This design was run with a modified .lib file in place of the original IHP SG13G2 PDK's. Gate delays, capacitances and power were changed (see the excerpt below), so these are not the results of the original IHP SG13G2. The PDK's .lef, .gds and wire RC files are unchanged.

--- config.mk ---
export PLATFORM = ihp-sg13g2
export DESIGN_NAME = key_cmd_seq
export DESIGN_NICKNAME = d
export VERILOG_FILES = /design/src/rtl/key_cmd_seq.sv
export SDC_FILE = /design/constraint.sdc
export NUM_CORES = 1
export LEC_CHECK = 0
export BUFFER_PORTS_ARGS = -buffer_cell sg13g2_buf_4
export CAP_MARGIN = 20
export CORE_MARGIN = 20
export CORE_UTILIZATION = 55
export CTS_CLUSTER_SIZE = 4
export DETAILED_ROUTE_END_ITERATION = 10
export GPL_TIMING_DRIVEN = 0
export LIB_FILES = /design/modified/sg13g2_stdcell_typ_1p20V_25C.lib
export PLACE_DENSITY = 0.91
export SLEW_MARGIN = 25
export SYNTH_ARGS = -nofsm -noshare
export SYNTH_HDL_FRONTEND = slang
export SYNTH_SLANG_ARGS = --single-unit
--- constraint.sdc ---
create_clock -name clk -period 2.6 [get_ports clk]
set_clock_uncertainty 0.1 [all_clocks]
set_input_delay 0.52 -clock clk [delete_from_list [all_inputs] [get_ports clk]]
set_output_delay 0.52 -clock clk [all_outputs]
set_load 0.01 [all_outputs]
--- src/rtl/key_cmd_seq.sv ---
// key_cmd_seq
//   Turns the one-cycle key-detect strobes from the ASCII decoder into
//   registered control for the alarm-clock datapath. It handles these commands:
//   '@' + 4 digits loads the clock time (mm:ss).
//   'a' + 4 digits loads the alarm time.
//   's' starts the clock and CR stops it.
//   'l' toggles the alarm enable and 'n' toggles the LED select.
//   ESC abandons a digit entry.
//   A tens digit must be 0-5 and a ones digit must be 0-9. A digit outside
//   its range is silently ignored.
//
// Ports
//   clk, rst                  clock, synchronous active-high reset
//   det_esc .. det_S          one-cycle key strobes from the decoder
//   key_digit[3:0]            digit value, sampled only when a digit is accepted
//   ld_time, ld_alarm         one-cycle load pulses (cycle after the 4th digit)
//   set_min_t/o, set_sec_t/o  BCD value of the last completed entry
//   run, alarm_en, led_sel    control levels
//   entry_busy, entry_pos     entry in progress / index of next expected digit
module key_cmd_seq #(
    parameter int NDIG = 4
) (
    input  logic       clk,
    input  logic       rst,
    input  logic       det_esc,
    input  logic       det_num,
    input  logic       det_num0to5,
    input  logic       det_cr,
    input  logic       det_atSign,
    input  logic       det_A,
    input  logic       det_L,
    input  logic       det_N,
    input  logic       det_S,
    input  logic [3:0] key_digit,
    output logic       ld_time,
    output logic       ld_alarm,
    output logic [3:0] set_min_t,
    output logic [3:0] set_min_o,
    output logic [3:0] set_sec_t,
    output logic [3:0] set_sec_o,
    output logic       run,
    output logic       alarm_en,
    output logic       led_sel,
    output logic       entry_busy,
    output logic [1:0] entry_pos
);

    typedef enum logic [1:0] {
        ST_IDLE = 2'd0,
        ST_DIG  = 2'd1,
        ST_LOAD = 2'd2
    } state_t;

    localparam logic [1:0] LAST_POS = 2'(NDIG - 1);

    state_t          r_state, w_state_nx;
    logic [1:0]      r_pos, w_pos_nx;
    logic            r_tgt_alarm, w_tgt_alarm_nx;
    logic [2:0][3:0] r_shadow, w_shadow_nx;
    logic [3:0][3:0] r_set, w_set_nx;
    logic            r_run, w_run_nx;
    logic            r_alarm_en, w_alarm_en_nx;
    logic            r_led_sel, w_led_sel_nx;
    logic            r_ld_time, w_ld_time_nx;
    logic            r_ld_alarm, w_ld_alarm_nx;
    logic            r_busy;

    // Resolve simultaneous strobes into at most one winning key. The order is
    // esc > '@' > 'a' > digit > 's' > CR > 'l' > 'n'.
    logic w_k_esc, w_k_at, w_k_a, w_k_dig, w_k_s, w_k_cr, w_k_l, w_k_n;
    logic w_digit_ok;

    always_comb begin
        w_k_esc = det_esc;
        w_k_at  = !w_k_esc && det_atSign;
        w_k_a   = !w_k_esc && !det_atSign && det_A;
        w_k_dig = !w_k_esc && !det_atSign && !det_A && (det_num || det_num0to5);
        w_k_s   = !w_k_esc && !det_atSign && !det_A && !(det_num || det_num0to5) && det_S;
        w_k_cr  = !w_k_esc && !det_atSign && !det_A && !(det_num || det_num0to5) && !det_S && det_cr;
        w_k_l   = !w_k_esc && !det_atSign && !det_A && !(det_num || det_num0to5) && !det_S && !det_cr && det_L;
        w_k_n   = !w_k_esc && !det_atSign && !det_A && !(det_num || det_num0to5) && !det_S && !det_cr && !det_L && det_N;
        // Even positions are tens digits (0-5), odd positions are ones digits (0-9).
        w_digit_ok = r_pos[0] ? det_num : det_num0to5;
    end

    always_comb begin
        w_state_nx     = r_state;
        w_pos_nx       = r_pos;
        w_tgt_alarm_nx = r_tgt_alarm;
        w_shadow_nx    = r_shadow;
        w_set_nx       = r_set;
        w_run_nx       = r_run;
        w_alarm_en_nx  = r_alarm_en;
        w_led_sel_nx   = r_led_sel;
        w_ld_time_nx   = 1'b0;
        w_ld_alarm_nx  = 1'b0;

        case (r_state)
            ST_IDLE: begin
                if (w_k_at || w_k_a) begin
                    w_state_nx     = ST_DIG;
                    w_pos_nx       = 2'd0;
                    w_tgt_alarm_nx = w_k_a;
                    w_shadow_nx    = '0;
                end
                if (w_k_s)  w_run_nx      = 1'b1;
                if (w_k_cr) w_run_nx      = 1'b0;
                if (w_k_l)  w_alarm_en_nx = !r_alarm_en;
                if (w_k_n)  w_led_sel_nx  = !r_led_sel;
            end

            ST_DIG: begin
                if (w_k_esc) begin
                    w_state_nx = ST_IDLE;
                    w_pos_nx   = 2'd0;
                end else if (w_k_at || w_k_a) begin
                    // Restart with the new target; earlier digits are dropped.
                    w_pos_nx       = 2'd0;
                    w_tgt_alarm_nx = w_k_a;
                    w_shadow_nx    = '0;
                end else if (w_k_dig && w_digit_ok) begin
                    if (r_pos == LAST_POS) begin
                        // The final digit goes straight to the outputs.
                        w_state_nx    = ST_LOAD;
                        w_pos_nx      = 2'd0;
                        w_set_nx      = {r_shadow[0], r_shadow[1], r_shadow[2], key_digit};
                        w_ld_time_nx  = !r_tgt_alarm;
                        w_ld_alarm_nx = r_tgt_alarm;
                    end else begin
                        case (r_pos)
                            2'd0:    w_shadow_nx[0] = key_digit;
                            2'd1:    w_shadow_nx[1] = key_digit;
                            default: w_shadow_nx[2] = key_digit;
                        endcase
                        w_pos_nx = r_pos + 2'd1;
                    end
                end
            end

            ST_LOAD: begin
                w_state_nx = ST_IDLE;
            end

            default: begin
                w_state_nx = ST_IDLE;
                w_pos_nx   = 2'd0;
            end
        endcase
    end

    always_ff @(posedge clk) begin
        if (rst) begin
            r_state     <= ST_IDLE;
            r_pos       <= 2'd0;
            r_tgt_alarm <= 1'b0;
            r_shadow    <= '0;
            r_set       <= '0;
            r_run       <= 1'b0;
            r_alarm_en  <= 1'b0;
            r_led_sel   <= 1'b0;
            r_ld_time   <= 1'b0;
            r_ld_alarm  <= 1'b0;
            r_busy      <= 1'b0;
        end else begin
            r_state     <= w_state_nx;
            r_pos       <= w_pos_nx;
            r_tgt_alarm <= w_tgt_alarm_nx;
            r_shadow    <= w_shadow_nx;
            r_set       <= w_set_nx;
            r_run       <= w_run_nx;
            r_alarm_en  <= w_alarm_en_nx;
            r_led_sel   <= w_led_sel_nx;
            r_ld_time   <= w_ld_time_nx;
            r_ld_alarm  <= w_ld_alarm_nx;
            r_busy      <= (w_state_nx == ST_DIG);
        end
    end

    assign ld_time    = r_ld_time;
    assign ld_alarm   = r_ld_alarm;
    assign set_min_t  = r_set[3];
    assign set_min_o  = r_set[2];
    assign set_sec_t  = r_set[1];
    assign set_sec_o  = r_set[0];
    assign run        = r_run;
    assign alarm_en   = r_alarm_en;
    assign led_sel    = r_led_sel;
    assign entry_busy = r_busy;
    // r_pos is forced to 0 on every exit from DIG.
    assign entry_pos  = r_pos;

endmodule

--- ihp-sg13g2_excerpts/config.mk ---
# Some lines of ihp-sg13g2/config.mk
# A value set with ?= is a default, which the design's own settings replace.
export DONT_USE_CELLS += \
sg13g2_lgcp_1 \
sg13g2_sighold \
sg13g2_slgcp_1 \
sg13g2_dfrbp_2
export MIN_ROUTING_LAYER    ?= Metal2
export MAX_ROUTING_LAYER    ?= Metal5
--- ihp-sg13g2_excerpts/tech.lef ---
# Some lines of ihp-sg13g2/lef/sg13g2_tech.lef
LAYER Metal2
  TYPE ROUTING ;
  DIRECTION VERTICAL ;
  PITCH 0.48 ;
  WIDTH 0.20 ;
END Metal2
LAYER Metal3
  TYPE ROUTING ;
  DIRECTION HORIZONTAL ;
  PITCH 0.42 ;
  WIDTH 0.20 ;
END Metal3
LAYER Metal4
  TYPE ROUTING ;
  DIRECTION VERTICAL ;
  PITCH 0.48 ;
  WIDTH 0.20 ;
END Metal4
LAYER Metal5
  TYPE ROUTING ;
  DIRECTION HORIZONTAL ;
  PITCH 0.42 ;
  WIDTH 0.20 ;
END Metal5
# Some lines of ihp-sg13g2/lef/sg13g2_stdcell.lef
SITE CoreSite
  CLASS CORE ;
  SIZE 0.48 BY 3.78 ;
END CoreSite
--- ihp-sg13g2_excerpts/setRC.tcl ---
# Some lines of ihp-sg13g2/setRC.tcl
# kohm/um and pF/um, for estimates until the routed wires are extracted.
set_layer_rc -layer Metal2 -resistance 2.53519E-03 -capacitance 1.69121E-04
set_layer_rc -layer Metal3 -resistance 1.54329E-03 -capacitance 1.82832E-04
set_layer_rc -layer Metal4 -resistance 6.31424E-04 -capacitance 1.66454E-04
set_layer_rc -layer Metal5 -resistance 6.84051E-04 -capacitance 8.57431E-05
set_wire_rc -signal -resistance 2.07259E-03 -capacitance 1.73072E-04
set_wire_rc -clock -resistance 2.48603E-03 -capacitance 1.44812E-04
--- ihp-sg13g2_excerpts/modified/cells.lib ---
/* modified .lib: these are not the original PDK's values */
/* An excerpt, not the whole library; the values are the modified ones that the flow read. Cells:
   for some kinds of gate, the type with the most total area after synthesis (run 1). Some cells of
   the worst setup path after synthesis (run 1) are included. Delay tables are given for some arcs
   of that path, cut to the rows and columns near its slews and loads. Further tables are examples,
   with their first few index points only. Everything else is left out. */
/* /design/modified/sg13g2_stdcell_typ_1p20V_25C.lib (modified) */
library (sg13g2_stdcell_typ_1p20V_25C) {
  delay_model : table_lookup;
  capacitive_load_unit (1,pf);
  leakage_power_unit : "1pW";
  time_unit : "1ns";
  voltage_unit : "1V";
  nom_voltage : 1.2;
  power_lut_template (POWER_7x7ds1) {
    variable_1 : input_transition_time;
    variable_2 : total_output_net_capacitance;
  }
  lu_table_template (TIMING_DELAY_7x7ds1) {
    variable_1 : input_net_transition;
    variable_2 : total_output_net_capacitance;
  }
  power_lut_template (passive_POWER_7x1ds1) {
    variable_1 : input_transition_time;
  }
  cell (sg13g2_a21oi_1) {
    area : 9.072;
    cell_leakage_power : 38.9222;
    pin (Y) {
      direction : "output";
      function : "!((A1*A2)+B1)";
      internal_power () {
        related_pin : "B1";
        rise_power (POWER_7x7ds1) {
          index_1 ("0.0186, 0.0966, 0.174");
          index_2 ("0.001, 0.0234");
          values ( \
            "0.00326307, 0.00391413", \
            "0.00317658, 0.00355201", \
            "0.00340066, 0.00344063" \
          );
        }
      }
    }
    pin (A1) {
      direction : "input";
      capacitance : 0.00355643;
      rise_capacitance : 0.00352339;
      fall_capacitance : 0.00358947;
    }
    pin (A2) {
      direction : "input";
      capacitance : 0.0035984;
      rise_capacitance : 0.00365307;
      fall_capacitance : 0.00354373;
    }
    pin (B1) {
      direction : "input";
      capacitance : 0.00339638;
      rise_capacitance : 0.00347958;
      fall_capacitance : 0.00331319;
    }
  }
  cell (sg13g2_a21oi_2) {
    area : 14.5152;
    pin (Y) {
      direction : "output";
      function : "!((A1*A2)+B1)";
      timing () {
        related_pin : "A2";
        timing_sense : negative_unate;
        timing_type : combinational;
        cell_rise (TIMING_DELAY_7x7ds1) {
          index_1 ("0.0186, 0.0966, 0.174");
          index_2 ("0.001, 0.0468, 0.078");
          values ( \
            "0.0326371, 0.118863, 0.176674", \
            "0.0502711, 0.140068, 0.19796", \
            "0.0605025, 0.157882, 0.216367" \
          );
        }
      }
    }
    pin (A1) {
      direction : "input";
      capacitance : 0.00685939;
      rise_capacitance : 0.00679457;
      fall_capacitance : 0.00692419;
    }
    pin (A2) {
      direction : "input";
      capacitance : 0.00717473;
      rise_capacitance : 0.0072822;
      fall_capacitance : 0.00706726;
    }
    pin (B1) {
      direction : "input";
      capacitance : 0.00665533;
      rise_capacitance : 0.00682235;
      fall_capacitance : 0.0064883;
    }
  }
  cell (sg13g2_and2_1) {
    area : 9.072;
    cell_leakage_power : 103.208;
    pin (X) {
      direction : "output";
      function : "(A*B)";
      timing () {
        related_pin : "A";
        timing_sense : positive_unate;
        timing_type : combinational;
        cell_rise (TIMING_DELAY_7x7ds1) {
          index_1 ("0.0186, 0.0966, 0.174");
          index_2 ("0.001, 0.0234, 0.039");
          values ( \
            "0.0437563, 0.0891541, 0.117998", \
            "0.0650016, 0.111042, 0.139836", \
            "0.0789433, 0.125529, 0.154472" \
          );
        }
      }
    }
    pin (A) {
      direction : "input";
      capacitance : 0.00233916;
      rise_capacitance : 0.00234082;
      fall_capacitance : 0.00233748;
    }
    pin (B) {
      direction : "input";
      capacitance : 0.00233323;
      rise_capacitance : 0.00238234;
      fall_capacitance : 0.00228412;
    }
  }
  cell (sg13g2_buf_1) {
    area : 7.2576;
    cell_leakage_power : 39.7141;
    pin (X) {
      direction : "output";
      function : "A";
    }
    pin (A) {
      direction : "input";
      capacitance : 0.00251236;
      rise_capacitance : 0.00254493;
      fall_capacitance : 0.0024798;
    }
  }
  cell (sg13g2_buf_8) {
    area : 23.5872;
    pin (X) {
      direction : "output";
      function : "A";
      timing () {
        related_pin : "A";
        timing_sense : positive_unate;
        timing_type : combinational;
        cell_rise (TIMING_DELAY_7x7ds1) {
          index_1 ("0.0186, 0.0966, 0.174");
          index_2 ("0.001, 0.1872, 0.312");
          values ( \
            "0.0324048, 0.0746524, 0.100095", \
            "0.0543335, 0.0972631, 0.12262", \
            "0.0686001, 0.112668, 0.13797" \
          );
        }
      }
    }
    pin (A) {
      direction : "input";
      capacitance : 0.00950802;
      rise_capacitance : 0.00966682;
      fall_capacitance : 0.00934922;
    }
  }
  cell (sg13g2_dfrbpq_1) {
    area : 48.9888;
    cell_leakage_power : 311.415;
    pin (Q) {
      direction : "output";
      function : "IQ";
      timing () {
        related_pin : "CLK";
        timing_sense : non_unate;
        timing_type : rising_edge;
        cell_rise (TIMING_DELAY_7x7ds1) {
          index_1 ("0.0186, 0.0966, 0.174");
          index_2 ("0.001, 0.0234");
          values ( \
            "0.12036, 0.170598", \
            "0.14929, 0.199971", \
            "0.169055, 0.219643" \
          );
        }
      }
    }
    pin (CLK) {
      direction : "input";
      capacitance : 0.00299125;
      rise_capacitance : 0.0032069;
      fall_capacitance : 0.00273967;
      internal_power () {
        rise_power (passive_POWER_7x1ds1) {
          index_1 ("0.0186, 0.0966, 0.174");
          values ( \
            "0.00961072, 0.00927463, 0.0092976" \
          );
        }
      }
    }
    pin (D) {
      direction : "input";
      capacitance : 0.00153319;
      rise_capacitance : 0.00152229;
      fall_capacitance : 0.0015441;
    }
    pin (RESET_B) {
      direction : "input";
      capacitance : 0.00549359;
      rise_capacitance : 0.00550432;
      fall_capacitance : 0.00548465;
    }
    ff (IQ,IQN) {
      clear : "RESET_B'";
      clocked_on : "CLK";
      next_state : "D";
    }
  }
  cell (sg13g2_inv_1) {
    area : 5.4432;
    cell_leakage_power : 27.0914;
    pin (Y) {
      direction : "output";
      function : "!(A)";
      timing () {
        related_pin : "A";
        timing_sense : negative_unate;
        timing_type : combinational;
        cell_rise (TIMING_DELAY_7x7ds1) {
          index_1 ("0.0186, 0.0966, 0.174");
          index_2 ("0.001, 0.0234, 0.039");
          values ( \
            "0.0135727, 0.056032, 0.0845704", \
            "0.02629, 0.0840701, 0.113746", \
            "0.0326431, 0.10628, 0.139416" \
          );
        }
      }
    }
    pin (A) {
      direction : "input";
      capacitance : 0.00346961;
      rise_capacitance : 0.00353223;
      fall_capacitance : 0.00340701;
    }
  }
  cell (sg13g2_nand2_1) {
    area : 7.2576;
    cell_leakage_power : 34.9356;
    pin (Y) {
      direction : "output";
      function : "!(A*B)";
      internal_power () {
        related_pin : "B";
        rise_power (POWER_7x7ds1) {
          index_1 ("0.0186, 0.0966, 0.174");
          index_2 ("0.001, 0.0234");
          values ( \
            "0.00163043, 0.00175375", \
            "0.00150292, 0.00163996", \
            "0.00160016, 0.00158842" \
          );
        }
      }
    }
    pin (A) {
      direction : "input";
      capacitance : 0.00308795;
      rise_capacitance : 0.00313257;
      fall_capacitance : 0.00304332;
    }
    pin (B) {
      direction : "input";
      capacitance : 0.00318659;
      rise_capacitance : 0.00331275;
      fall_capacitance : 0.00306041;
    }
  }
  cell (sg13g2_nand2_2) {
    area : 10.8864;
    pin (Y) {
      direction : "output";
      function : "!(A*B)";
      timing () {
        related_pin : "B";
        timing_sense : negative_unate;
        timing_type : combinational;
        cell_fall (TIMING_DELAY_7x7ds1) {
          index_1 ("0.0186, 0.0966, 0.174");
          index_2 ("0.001, 0.0468");
          values ( \
            "0.0291796, 0.115871", \
            "0.0498993, 0.148033", \
            "0.0615319, 0.175482" \
          );
        }
      }
    }
    pin (A) {
      direction : "input";
      capacitance : 0.00598303;
      rise_capacitance : 0.00608212;
      fall_capacitance : 0.00588396;
    }
    pin (B) {
      direction : "input";
      capacitance : 0.00611305;
      rise_capacitance : 0.00636897;
      fall_capacitance : 0.00585713;
    }
  }
  cell (sg13g2_nor2_1) {
    area : 7.2576;
    cell_leakage_power : 60.5342;
    pin (Y) {
      direction : "output";
      function : "!(A+B)";
    }
    pin (A) {
      direction : "input";
      capacitance : 0.0035576;
      rise_capacitance : 0.00352425;
      fall_capacitance : 0.00359094;
    }
    pin (B) {
      direction : "input";
      capacitance : 0.0034153;
      rise_capacitance : 0.00350154;
      fall_capacitance : 0.00332905;
    }
  }
  cell (sg13g2_nor3_2) {
    area : 16.3296;
    pin (Y) {
      direction : "output";
      function : "!(A+B+C)";
      timing () {
        related_pin : "B";
        timing_sense : negative_unate;
        timing_type : combinational;
        cell_rise (TIMING_DELAY_7x7ds1) {
          index_1 ("0.0186, 0.0966");
          index_2 ("0.001, 0.0468");
          values ( \
            "0.0472292, 0.196658", \
            "0.0651478, 0.217896" \
          );
        }
      }
    }
    pin (A) {
      direction : "input";
      capacitance : 0.00673884;
      rise_capacitance : 0.00666187;
      fall_capacitance : 0.0068158;
    }
    pin (B) {
      direction : "input";
      capacitance : 0.00672961;
      rise_capacitance : 0.00672768;
      fall_capacitance : 0.00673152;
    }
    pin (C) {
      direction : "input";
      capacitance : 0.00651906;
      rise_capacitance : 0.00671949;
      fall_capacitance : 0.00631863;
    }
  }
  cell (sg13g2_o21ai_1) {
    area : 9.072;
    cell_leakage_power : 49.3896;
    pin (Y) {
      direction : "output";
      function : "!((A1+A2)*B1)";
      timing () {
        related_pin : "A1";
        timing_sense : negative_unate;
        timing_type : combinational;
        cell_rise (TIMING_DELAY_7x7ds1) {
          index_1 ("0.0186, 0.0966, 0.174");
          index_2 ("0.001, 0.0234, 0.039");
          values ( \
            "0.0554784, 0.18561, 0.274717", \
            "0.0791391, 0.212507, 0.301848", \
            "0.0945237, 0.235525, 0.325193" \
          );
        }
      }
    }
    pin (A1) {
      direction : "input";
      capacitance : 0.00384357;
      rise_capacitance : 0.00394917;
      fall_capacitance : 0.00373797;
    }
    pin (A2) {
      direction : "input";
      capacitance : 0.00380828;
      rise_capacitance : 0.0040214;
      fall_capacitance : 0.00359517;
    }
    pin (B1) {
      direction : "input";
      capacitance : 0.00365898;
      rise_capacitance : 0.00376157;
      fall_capacitance : 0.00355639;
    }
  }
  cell (sg13g2_or4_2) {
    area : 16.3296;
    cell_leakage_power : 73.1365;
    pin (X) {
      direction : "output";
      function : "(A+B+C+D)";
      timing () {
        related_pin : "B";
        timing_sense : positive_unate;
        timing_type : combinational;
        cell_fall (TIMING_DELAY_7x7ds1) {
          index_1 ("0.0186, 0.0966");
          index_2 ("0.001, 0.0468");
          values ( \
            "0.201784, 0.295614", \
            "0.225399, 0.319169" \
          );
        }
      }
    }
    pin (A) {
      direction : "input";
      capacitance : 0.00295311;
      rise_capacitance : 0.00296539;
      fall_capacitance : 0.00294081;
    }
    pin (B) {
      direction : "input";
      capacitance : 0.0028694;
      rise_capacitance : 0.00290633;
      fall_capacitance : 0.00283247;
    }
    pin (C) {
      direction : "input";
      capacitance : 0.00283302;
      rise_capacitance : 0.00288905;
      fall_capacitance : 0.002777;
    }
    pin (D) {
      direction : "input";
      capacitance : 0.00273477;
      rise_capacitance : 0.00285567;
      fall_capacitance : 0.00261388;
    }
  }
  cell (sg13g2_tiehi) {
    area : 7.2576;
    cell_leakage_power : 37.1623;
    pin (L_HI) {
      direction : "output";
      function : "1";
    }
  }
  cell (sg13g2_xor2_1) {
    area : 14.5152;
    cell_leakage_power : 116.435;
    pin (X) {
      direction : "output";
      function : "(A^B)";
      timing () {
        related_pin : "A";
        timing_sense : non_unate;
        timing_type : combinational;
        cell_rise (TIMING_DELAY_7x7ds1) {
          index_1 ("0.0186, 0.0966, 0.174");
          index_2 ("0.001, 0.0234, 0.039");
          values ( \
            "0.0405211, 0.13156, 0.193913", \
            "0.0602643, 0.154399, 0.216955", \
            "0.0723465, 0.173625, 0.236704" \
          );
        }
      }
    }
    pin (A) {
      direction : "input";
      capacitance : 0.00517074;
      rise_capacitance : 0.00523229;
      fall_capacitance : 0.00510919;
    }
    pin (B) {
      direction : "input";
      capacitance : 0.00462205;
      rise_capacitance : 0.00469509;
      fall_capacitance : 0.00454901;
    }
  }
}
# results with the modified .lib
# [After elaboration in Yosys (flattened, before gate mapping)]
# Index checks and enable logic that the tools add are counted.
[totals] ff_bits=39 input_bits=15 output_inout_bits=24 elab_cells=104
[op_classes] add_sub_neg=1 eq_ne=13 mux=27 n_bitwise=6 reduce_logical=41
[ops] op="two-way mux 12 bit" count=5
[ops] op="one-hot mux 12 bit (2 select lines)" count=1
[ops] op="two-way mux 2 bit" count=10
[ops] op="AND reduction 6 bit" count=3
[ops] op="!= test 3 bit, second input constant" count=5
[ops] op="logical AND 1 bit" count=14
[ops] op="two-way mux 4 bit" count=3
[ops] op="logical NOT 1 bit" count=10
[ops] op="AND reduction 2 bit" count=4
[ops] op="equality test 2 x 1 -> 1 bit, second input constant" count=3
[ops] op="NOT 1 bit" count=6
[ops] op="one-hot mux 2 bit (3 select lines)" count=1
[ops] op="OR reduction 6 bit" count=1
[ops] op="two-way mux 1 bit" count=5
[ops] op="AND reduction 5 bit" count=1
[ops] op="equality test 2 bit, second input constant" count=2
[ops] op="logical NOT 2 bit" count=2
[ops] op="!= test 2 bit, second input constant" count=2
[ops] op="!= test 4 bit, second input constant" count=1
[ops] op="one-hot mux 2 bit (2 select lines)" count=1
[ops] op="nonzero test 2 bit" count=2
[ops] op="AND reduction 3 bit" count=1
[ops] op="adder 2 x 1 -> 2 bit, second input constant" count=1
[ops] op="logical OR 1 bit" count=2
[ops] op="2 further kinds" count=2

# [Longest topological paths before layout]
# Gate-level depths: netlist (run 1).
[depth] word_depth=10 depth_mapped=6 depth_no_buf=4

# [Least setup slack after synthesis (run 1)]
# No wires, ideal clock.
[synth_timing] kind="input-to-reg" from="input port det_esc" to="register r_set, in the netlist set_min_t[2]" setup_ns=0.091 arrival_time_ns=1.031 required_ns=2.409 path_slack_ns=1.378 path_stages=5 n_path_buf=1 cell_sequence="or4_2 -> nor3_2 -> buf_8 -> nand2_2 -> a21oi_2"
[synth_via] elab_chain_cells=6 word_cells_on_any_way=11 cone_classes="2 x bitwise; 9 x reduce/logical"
[synth_lines] item="from (decl)" line_no="25" source="input logic det_esc,"
[synth_lines] item="logical NOT 1 bit" line_no="75, 76, 77"
[synth_lines] item="logical AND 1 bit" line_no="76, 77"
[synth_lines] item="logical AND 1 bit, on equally long branches" line_no="77, 76"
[synth_lines] item="logical AND 1 bit / logical OR 1 bit (equally long branches)" line_no="77, 116"
[synth_lines] item="logical AND 1 bit / NOT 1 bit (equally long branches)"
[synth_lines] item="AND reduction 5 bit (no source line) (*)"
[synth_lines] item="to (signal assigned)" line_no="169" source="r_set <= w_set_nx;"
[synth_lines] item="to (decl)" line_no="60" source="logic [3:0][3:0] r_set, w_set_nx;"
# Mark *: on every way between the ends. The rest lies on a longest branch, timed or not.
# A chain may end at the register's enable or synchronous reset.

# [Final worst setup path (run 1)]
[layout_timing] from="input port det_esc" to="register r_set, in the netlist set_sec_t[1]"
# Same word-level chain as after synthesis.

# [Use of the excerpt's cells after synthesis (run 1)]
[synth_cell_usage] lib_cell="dfrbpq_1" count=38 total_area_um2=1861.6
[synth_cell_usage] lib_cell="nand2_1" count=32 total_area_um2=232.2
[synth_cell_usage] lib_cell="a21oi_1" count=19 total_area_um2=172.4
[synth_cell_usage] lib_cell="a21oi_2" count=10 total_area_um2=145.2
[synth_cell_usage] lib_cell="nand2_2" count=10 total_area_um2=108.9
[synth_cell_usage] lib_cell="o21ai_1" count=9 total_area_um2=81.6
[synth_cell_usage] lib_cell="nor2_1" count=7 total_area_um2=50.8
[synth_cell_usage] lib_cell="nor3_2" count=3 total_area_um2=49.0
[synth_cell_usage] lib_cell="buf_1" count=4 total_area_um2=29.0
[synth_cell_usage] lib_cell="xor2_1" count=2 total_area_um2=29.0
[synth_cell_usage] lib_cell="buf_8" count=1 total_area_um2=23.6
[synth_cell_usage] lib_cell="and2_1" count=2 total_area_um2=18.1
[synth_cell_usage] lib_cell="inv_1" count=3 total_area_um2=16.3
[synth_cell_usage] lib_cell="or4_2" count=1 total_area_um2=16.3
[synth_cell_usage] lib_cell="tiehi" count=1 total_area_um2=7.3
[synth_cell_usage] lib_cell="other types (12)" count=35 total_area_um2=366.5
[synth_cell_usage] lib_cell="total" count=177 total_area_um2=3207.9

# [Slew, load and delay along the worst setup path after synthesis (run 1)]
# No wires, ideal clock.
[synth_path_start] kind="input-to-reg" port_arrival_ns=0.5200
[synth_path_arcs] lib_cell="or4_2" pins="B to X" edge_in_out="fall to fall" input_slew_ns=0.0000 output_load_pF=0.0263 cell_delay_ns=0.2479
[synth_path_arcs] lib_cell="nor3_2" pins="B to Y" edge_in_out="fall to rise" input_slew_ns=0.0814 output_load_pF=0.0163 cell_delay_ns=0.1124
[synth_path_arcs] lib_cell="buf_8" pins="A to X" edge_in_out="rise to rise" input_slew_ns=0.1061 output_load_pF=0.0637 cell_delay_ns=0.0706
[synth_path_arcs] lib_cell="nand2_2" pins="B to Y" edge_in_out="rise to fall" input_slew_ns=0.0278 output_load_pF=0.0071 cell_delay_ns=0.0433
[synth_path_arcs] lib_cell="a21oi_2" pins="A2 to Y" edge_in_out="fall to rise" input_slew_ns=0.0321 output_load_pF=0.0015 cell_delay_ns=0.0367
[synth_path_end] arrival_time_ns=1.0309 required_ns=2.4086 path_slack_ns=1.3776

# results with the modified .lib
==> results of run 1 <==
==> worst register-to-register path: stages, from the launching register on <==
cell and delay, ns:
sg13g2_dfrbpq_1 0.17, sg13g2_or4_2 0.29, sg13g2_nor3_2 0.12, sg13g2_buf_8 0.06, sg13g2_buf_1 0.14, sg13g2_nand2_2 0.08, sg13g2_a21oi_2 0.05
==> logic make-up after synthesis <==
family | count (synthesis)
AND/OR/NAND/NOR | 88
flip-flops | 38
XOR/XNOR | 2
buffers and inverters | 10
other | 1
AO/OA/AOI/OAI | 38
==> sequential cells by signal, indices dropped and copies added (netlist names), 2 cells and up <==
register and count:
set_sec_t 4, set_min_o 4, set_min_t 4, set_sec_o 4, entry_pos 2, r_shadow 12
==> cells in the mapped netlist <==
library cell      n  area (um2)
sg13g2_nand4_1    3        32.7
sg13g2_nor4_1     1        10.9
sg13g2_nand2_2   10         109
sg13g2_or4_2      1        16.3
sg13g2_buf_8      1        23.6
sg13g2_tiehi      1        7.26
sg13g2_o21ai_1    9        81.6
sg13g2_nor2b_1    4        36.3
sg13g2_buf_1      4        29.0
sg13g2_xor2_1     2        29.0
sg13g2_nor3_1     2        18.1
sg13g2_nor4_2     1        21.8
sg13g2_or2_1      1        9.07
sg13g2_nand2_1   32         232
sg13g2_nand3b_1   2        25.4
sg13g2_or4_1      1        14.5
sg13g2_inv_1      3        16.3
sg13g2_nand3_1   16         145
sg13g2_dfrbpq_1  38        1860
sg13g2_and2_1     2        18.1
sg13g2_buf_4      2        29.0
sg13g2_a21oi_2   10         145
sg13g2_a21oi_1   19         172
sg13g2_nor2_1     7        50.8
sg13g2_and4_1     1        14.5
sg13g2_nand2b_1   1        9.07
sg13g2_nor3_2     3        49.0
==> final timing paths <==
| check | to | slack, ns | depth (start not counted) |
|---|---|---|---|
| worst max-delay path | set_sec_t[1]$_SDFFE_PP0P_ | 1.26 | 7 |
| worst min-delay path | ld_time$_SDFF_PP0_ | 0.11 | 1 |
| worst max register to register | set_sec_t[1]$_SDFFE_PP0P_ | 1.50 | 6 |
| worst min register to register | ld_time$_SDFF_PP0_ | 0.11 | 1 |
==> routing by layer <==
| layer | vias to the layer above | wire, um | global-route usage, % |
|---|---|---|---|
| Metal5 | - | 0 | 0 |
| Metal1 | 785 | - | - |
| Metal3 | 14 | 2450 | 9.92 |
| Metal4 | 0 | 60 | 0 |
| Metal2 | 646 | 3490 | 17.6 |
==> final cells by class <==
cell class              count  area share, %
plain buffers               7           1.93
repair buffers             45           14.2
flip-flops and latches     38           44.0
tie cells                  38           6.52
clock buffers              11           3.52
inverters                   3          0.386
multi-input cells         128           29.4
==> stage by stage <==
stage	hold slack, ns	util [%]
floorplan	0.0867	-
detailed placement	0.106	74.9
global route	0.117	77.6
CTS	0.110	77.6
global placement	0.105	74.0
finish	0.108	77.6
==> where the power goes <==
group          total (mW)  switching, mW  internal (mW)
combinational      0.0495         0.0308         0.0187
sequential          0.694        0.00195          0.692
clock               0.289          0.135          0.154
==> flow_summary.yaml, run 1 <==
run_status:
  status: "completed"
sta:
  timing.slew.headroom_pct: 90.9
  worst-slew-pin-transition_ns: 0.229
  setup_tns_ns: 0
  rsz0062_at_grt: "false"
  period_needed_ns: 1.34
  fmax_mhz: 746
  final-setup-viol-count: 0
  maxSlewViolCount: 0
  setup_ws_ns: 1.26
  timing_hold_violations_final: 0
  pins_over_their_fanout_limit: 0
  layout_worst_path_cycle_share_pct: 51.6
drt:
  detail_route.drc_violations: 0
  initialDrtViolationCount: 81
  via_per_inst: 5.35
  wirelength_um: 6000
  post_drt_wl_per_cell_um: 22.2
  antenna_violating_nets_post_route: 0
  vias: 1445
  drt_pre_antenna_iters: 4
clock_tree:
  number_of_clock_buffers_inserted_by_tritoncts: 9
  cts_max_path_buffers: 2
  clkSinkCount: 38
  cts_tree: "built"
  clock_network_latency_to_the_later_pin_of_the_worst_skew_pair_ns: 0.12
  cts.repair_timing.setup_buffer_count: 0
  hold_buffers: 0
  cts.htree.levels: 3
  cts_root_buf: "sg13g2_buf_4"
  cts-resized-gates: 0
  path_clk_slew_ns: 0.02
critical_path:
  timing.critical_path.required_ns: 2.53
  critical_path_peak_fanout: 8
  endpoint_kind: "flop"
  crit_path_start_kind: "primary input"
  worst-path-buf-inv: 3
  critical_path.max_stage_delay_ns: 0.26
  path_class: "in2reg"
  arrival_ns: 1.27
  cell_type_of_the_slowest_stage_on_the_worst_timing_path: "sg13g2_or4_2"
  critical_path.startpoint: "det_esc"
  crit_chain: "buf_4 -> or4_2 -> nor3_2 -> buf_8 -> buf_1 -> nand2_2 -> a21oi_2"
  critical-path-top-delay-family: "simple AND/OR/NAND/NOR gates"
  r2r_start: "r_state[1]$_SDFF_PP0_"
placed_design:
  dpl_worst_slack_ns: 1.12
  numPortBuffers: 38
  dp.final_hpwl_um: 4850
  placedInstanceArea_um2: 4080
  dpl.cell_count: 259
  globalplace.congestion: 0.531
logic_synthesis:
  syn_area_um2: 3210
  synthCells: 177
  synth.avg_cell_area_um2: 18.1
  synthMuxAreaShare_pct: 0
  synthesis.yosys.warnings: 1
  synth_compound_area_share_pct: 12.4
  synth-simple-area-share_pct: 25.3
  ys_seq_area_share_pct: 58.0
  synth_seq_cells: 38
  combinational_family_with_the_most_area_after_synthesis: "simple AND/OR/NAND/NOR gates"
  yosys.area_share.xor_xnor_pct: 0.905
  yosysUniqueCellTypes: 27
finish:
  syn_to_final_growth_pct: 31.8
  layout_filler_cell_count: 243
  drive_gt1_share_pct: 28.5
  cell_area_after_layout_um2: 4230
  instances_no_fill: 270
  layout.nets: 285
  final_cell_mix: "sg13g2_buf_4, sg13g2_dfrbpq_1, sg13g2_tiehi, sg13g2_nand2_1, sg13g2_a21oi_1"
  area.sequential_um2: 1860
  area_of_combinational_cells_with_multiple_inputs_um2: 1240
  mostFrequentLayoutCell: "sg13g2_buf_4"
  insertedDiodeCount: 0
floorplanning:
  initial_utilization_pct: 58.9
  core.rowCount: 19
  die_w_um: 116
  top_level_ports: 39
  tap_cells: 0
  die_h_um: 116
  fp.dieArea_um2: 13500
  placeableCoreArea_um2: 5450
min_path:
  hold_path.class: "reg2reg"
  holdCritStartpoint: "r_tgt_alarm$_SDFFE_PP0P_"
global_routing:
  grt_start_max_net_pins: 9
  grtUsageTotal_pct: 6.64
  grt_antenna_before_repair: 0
  grt_first_pass_wirelength_um: 9820
  number_of_global_route_vias_before_repair: 1540
  grt-ovfl-total: 0
power:
  pd_cells_nw_per_um2: 244
  vdd_drop_max_mv: 2.78
  report.power.total_mw: 1.03
  power_leakage_nw: 55.1
job:
  cap_violations: 0
(Power assumes the default switching activity.)
==> run 2, diff against run 1 <==
- CORE_UTILIZATION: 55 -> 49
- PLACE_DENSITY: 0.91 -> 0.86
- clock period: 2.6 -> 1.21 ns (I/O delays scaled with it)
# results with the modified .lib
==> flow_summary.yaml, run 2 (same netlist as run 1, synthesis figures left out) <==
run_status:
  status: "completed"
finish:
  mostFrequentLayoutCell: "sg13g2_buf_4"
  insertedDiodeCount: 0
  layout.nets: 285
  utilization_after_layout_pct: 69.3
  final_cell_mix: "sg13g2_buf_4, sg13g2_dfrbpq_1, sg13g2_tiehi, sg13g2_nand2_1, sg13g2_a21oi_1"
  area_of_combinational_cells_with_multiple_inputs_um2: 1240
  syn_to_final_growth_pct: 31.8
  drive_gt1_share_pct: 28.5
  largest_reg_flops: 12
  layout_filler_cell_count: 311
  area.sequential_um2: 1860
  largest_register: "r_shadow"
drt:
  vias: 1424
  via_per_inst: 5.27
  initialDrtViolationCount: 49
  drt_pre_antenna_iters: 4
  post_drt_wl_per_cell_um: 21.5
  wirelength_um: 5810
  antenna_violating_nets_post_route: 0
  detail_route.drc_violations: 0
sta:
  rsz0062_at_grt: "false"
  setup_tns_ns: 0
  timing.slew.headroom_pct: 91.0
  maxSlewViolCount: 0
  layout_worst_path_cycle_share_pct: 91.7
  fmax_mhz: 902
  period_needed_ns: 1.11
  final-setup-viol-count: 0
  timing_hold_violations_final: 0
  final_hold_slack_ns: 0.109
  pins_over_their_fanout_limit: 0
  worst-slew-pin-transition_ns: 0.225
floorplanning:
  die_w_um: 121
  placeableCoreArea_um2: 6100
  initial_utilization_pct: 52.6
  tap_cells: 0
  die_h_um: 121
  top_level_ports: 39
  fp.dieArea_um2: 14600
  core.rowCount: 20
power:
  switchingPower_mw: 0.352
  power_leakage_nw: 79.4
  pwr-share-comb_pct: 4.8
  vdd_drop_max_mv: 5.17
  power.share.switching_pct: 15.9
  internal_power_mw: 1.86
  pd_cells_nw_per_um2: 523
  power_frac_clock_pct: 27.7
  seqPwrFrac_pct: 67.5
placed_design:
  numPortBuffers: 38
  dp.final_hpwl_um: 4770
  globalplace.congestion: 0.515
clock_tree:
  number_of_clock_buffers_inserted_by_tritoncts: 9
  clkSinkCount: 38
  clock_network_latency_to_the_later_pin_of_the_worst_skew_pair_ns: 0.12
  cts_max_path_buffers: 2
  cts.htree.levels: 3
  cts.repair_timing.setup_buffer_count: 0
  path_clk_slew_ns: 0.02
  cts_tree: "built"
  cts_root_buf: "sg13g2_buf_4"
  cts-resized-gates: 0
  hold_buffers: 0
global_routing:
  number_of_global_route_vias_before_repair: 1540
  grt-ovfl-total: 0
  grt.metal4_usage_pct: 0
  grt_antenna_before_repair: 0
  global_route.usage.metal3_pct: 9.16
  grt_first_pass_wirelength_um: 9400
  grtUsageTotal_pct: 6.03
  grt_use_metal2_pct: 15.8
  grt_start_max_net_pins: 9
  globalRoute.busiestLayer: "Metal2"
min_path:
  hold_path.class: "reg2reg"
job:
  cap_violations: 0
critical_path:
  critical_path_peak_fanout: 8
  timing.critical_path.required_ns: 1.14
  endpoint_kind: "flop"
  path_class: "reg2reg"
  arrival_ns: 1.04
  crit_path_start_kind: "flop"
==> run 2: cell counts in the layout (fill, tap and decap cells not counted) <==
No cell type changed its count.
==> run 2: final timing paths <==
check	from	slack, ns	depth (start not counted)	endpoint
worst max-delay path	r_state[1]$_SDFF_PP0_	0.10	6	set_min_t[3]$_SDFFE_PP0P_
worst min-delay path	r_tgt_alarm$_SDFFE_PP0P_	0.11	1	ld_time$_SDFF_PP0_
worst max register to register	r_state[1]$_SDFF_PP0_	0.10	6	set_min_t[3]$_SDFFE_PP0P_
worst min register to register	r_tgt_alarm$_SDFFE_PP0P_	0.11	1	ld_time$_SDFF_PP0_
==> run 2: power groups by stage <==
stage | sequential, mW | clock (mW) | combinational [mW]
floorplan | 1.50 | 0 | 0.0489
finish | 1.49 | 0.613 | 0.105
global placement | 1.50 | 0 | 0.0981
detailed placement | 1.50 | 0 | 0.103
CTS | 1.49 | 0.633 | 0.103
global route | 1.49 | 0.689 | 0.116
==> run 2: final cells by class <==
type,count,area share [%]
multi-input combinational,128,29.4
tie,38,6.52
clock buffer,11,3.52
sequential,38,44.0
inverter,3,0.386
timing repair buffer,45,14.2
buffer,7,1.93
==> run 2: per-layer routing <==
metal / routed length (um) / vias up
Metal5: 0 / -
Metal1: - / 790
Metal2: 3240 / 619
Metal4: 56 / 0
Metal3: 2520 / 15
==> run 2: critical path: stages (launching register included) <==
cell and delay [ns]:
sg13g2_dfrbpq_1 0.17, sg13g2_or4_2 0.29, sg13g2_nor3_2 0.14, sg13g2_buf_8 0.07, sg13g2_buf_1 0.13, sg13g2_nand2_2 0.08, sg13g2_a21oi_2 0.04
==> run 2: through the flow <==
step                power, mW  instances  area (um2)  worst slack (ns)
detailed placement       1.60        259        4080           0.00294
finish                   2.21        270        4230             0.101
CTS                      2.23        270        4230            0.0962
global placement         1.60        252        4030             0.168
global route             2.30        270        4230            0.0377
floorplan                1.55        214        3480             0.266
==> run 3, diff against run 2 <==
- GPL_TIMING_DRIVEN: 0 -> not set
# results with the modified .lib
==> flow_summary.yaml, run 3 (same netlist as run 1, synthesis figures left out) <==
clock_tree:
  clkSinkCount: 38
  hold_buffers: 0
  path_clk_slew_ns: 0.02
  number_of_clock_buffers_inserted_by_tritoncts: 9
  cts_max_path_buffers: 2
  cts.htree.levels: 3
  cts_root_buf: "sg13g2_buf_4"
  cts-resized-gates: 0
  cts_tree: "built"
  cts.repair_timing.setup_buffer_count: 0
  clock_network_latency_to_the_later_pin_of_the_worst_skew_pair_ns: 0.12
drt:
  vias: 1397
  detail_route.drc_violations: 0
  post_drt_wl_per_cell_um: 21.3
  initialDrtViolationCount: 76
  drt_pre_antenna_iters: 4
  via_per_inst: 5.14
  wirelength_um: 5800
  antenna_violating_nets_post_route: 0
finish:
  layout_filler_cell_count: 298
  drive_gt1_share_pct: 27.2
  largest_reg_flops: 12
  largest_register: "r_shadow"
  layout.nets: 287
  instances_no_fill: 272
  mostFrequentLayoutCell: "sg13g2_buf_4"
  cell_area_after_layout_um2: 4210
  syn_to_final_growth_pct: 31.3
  insertedDiodeCount: 0
  final_cell_mix: "sg13g2_buf_4, sg13g2_dfrbpq_1, sg13g2_tiehi, sg13g2_nand2_1, sg13g2_a21oi_1"
critical_path:
  arrival_ns: 0.91
  critical_path.reg2reg.endpoint: "set_min_t[0]$_SDFFE_PP0P_"
  cp.depth: 5
  worst-path-buf-inv: 1
  crit_chain: "or4_2 -> nor3_2 -> buf_1 -> nand2_1 -> a21oi_1"
  critical-path-top-delay-family: "simple AND/OR/NAND/NOR gates"
  ff2ff_path_depth: 5
  critical_path.startpoint: "r_state[1]$_SDFF_PP0_"
  ff2ff_setup_slack_ns: 0.23
  cell_type_of_the_slowest_stage_on_the_worst_timing_path: "sg13g2_or4_2"
  path_class: "reg2reg"
  timing.critical_path.required_ns: 1.14
  crit_path_start_kind: "flop"
  r2r_start: "r_state[1]$_SDFF_PP0_"
  endpoint_kind: "flop"
  critical_path.max_stage_delay_ns: 0.29
  critical_path_peak_fanout: 8
  setup.worst_path.end: "set_min_t[0]$_SDFFE_PP0P_"
power:
  power_leakage_nw: 82.4
  power_frac_clock_pct: 27.6
  power.share.switching_pct: 15.8
  pd_cells_nw_per_um2: 524
  switchingPower_mw: 0.349
  vdd_drop_max_mv: 6.14
  internal_power_mw: 1.86
  seqPwrFrac_pct: 67.5
  report.power.total_mw: 2.21
  pwr-share-comb_pct: 4.8
placed_design:
  placedInstanceArea_um2: 4060
  numPortBuffers: 38
  dp.final_hpwl_um: 4730
  globalplace.congestion: 0.515
  dpl.cell_count: 261
floorplanning:
  initial_utilization_pct: 52.6
  die_w_um: 121
  fp.dieArea_um2: 14600
  placeableCoreArea_um2: 6100
  die_h_um: 121
  core.rowCount: 20
  tap_cells: 0
  top_level_ports: 39
sta:
  final_hold_slack_ns: 0.114
  layout_worst_path_cycle_share_pct: 81.3
  setup_tns_ns: 0
  maxSlewViolCount: 0
  period_needed_ns: 0.983
  timing.slew.headroom_pct: 91.7
  final-setup-viol-count: 0
  worst-slew-pin-transition_ns: 0.207
  pins_over_their_fanout_limit: 0
  rsz0062_at_grt: "false"
  fmax_mhz: 1020
  timing_hold_violations_final: 0
min_path:
  min_delay_path_depth: 1
  hold_path.class: "reg2reg"
global_routing:
  grt_antenna_before_repair: 0
  grt_start_max_net_pins: 9
  grt_first_pass_wirelength_um: 9370
  grt-ovfl-total: 0
  grtUsageTotal_pct: 5.88
  number_of_global_route_vias_before_repair: 1471
job:
  cap_violations: 0
run_status:
  status: "completed"
run 3: cell count changes in the layout (fill, tap and decap cells not counted):
| cell | previous run | this run |
|---|---|---|
| sg13g2_buf_8 | 1 | 0 |
| sg13g2_buf_4 | 49 | 47 |
| sg13g2_buf_1 | 11 | 16 |
run 3: layout make-up:
| class | instances | area [um2] | area share, % |
|---|---|---|---|
| Clock buffer | 11 | 149 | 3.53 |
| Inverter | 3 | 16.3 | 0.388 |
| Sequential cell | 38 | 1860 | 44.2 |
| Timing Repair Buffer | 54 | 668 | 15.9 |
| Tie cell | 38 | 276 | 6.55 |
| Multi-Input combinational cell | 128 | 1240 | 29.5 |
run 3: worst min path at each step:
stage / slack, ns / startpoint / endpoint
3_3_place_gp: 0.11 / r_tgt_alarm$_SDFFE_PP0P_ / ld_time$_SDFF_PP0_
3_5_place_dp: 0.11 / r_tgt_alarm$_SDFFE_PP0P_ / ld_time$_SDFF_PP0_
4_1_cts: 0.11 / r_tgt_alarm$_SDFFE_PP0P_ / ld_time$_SDFF_PP0_
5_1_grt: 0.11 / det_esc / entry_busy$_SDFF_PP0_
2_1_floorplan: 0.09 / r_tgt_alarm$_SDFFE_PP0P_ / ld_time$_SDFF_PP0_
6_report: 0.11 / r_tgt_alarm$_SDFFE_PP0P_ / ld_time$_SDFF_PP0_
run 3: power by group through the flow:
| stage | clock network [mW] | registers [mW] | logic [mW] |
|---|---|---|---|
| finish | 0.610 | 1.49 | 0.106 |
| global route | 0.683 | 1.49 | 0.118 |
| CTS | 0.629 | 1.49 | 0.104 |
| detailed placement | 0 | 1.50 | 0.104 |
| global placement | 0 | 1.50 | 0.102 |
| floorplan | 0 | 1.50 | 0.0489 |
run 3: per-stage QoR:
step	util (%)	worst slack (ns)
finish	69.1	0.227
global route	69.1	0.170
global placement	66.6	0.150
detailed placement	66.6	0.135
floorplan	-	0.266
CTS	69.1	0.229
run 3: per-layer routing:
| metal | up-vias | track usage (%) | wire, um |
|---|---|---|---|
| Metal3 | 19 | 8.93 | 2420 |
| Metal2 | 587 | 15.4 | 3280 |
| Metal1 | 791 | - | - |
| Metal5 | - | 0 | 0 |
| Metal4 | 0 | 0 | 91 |
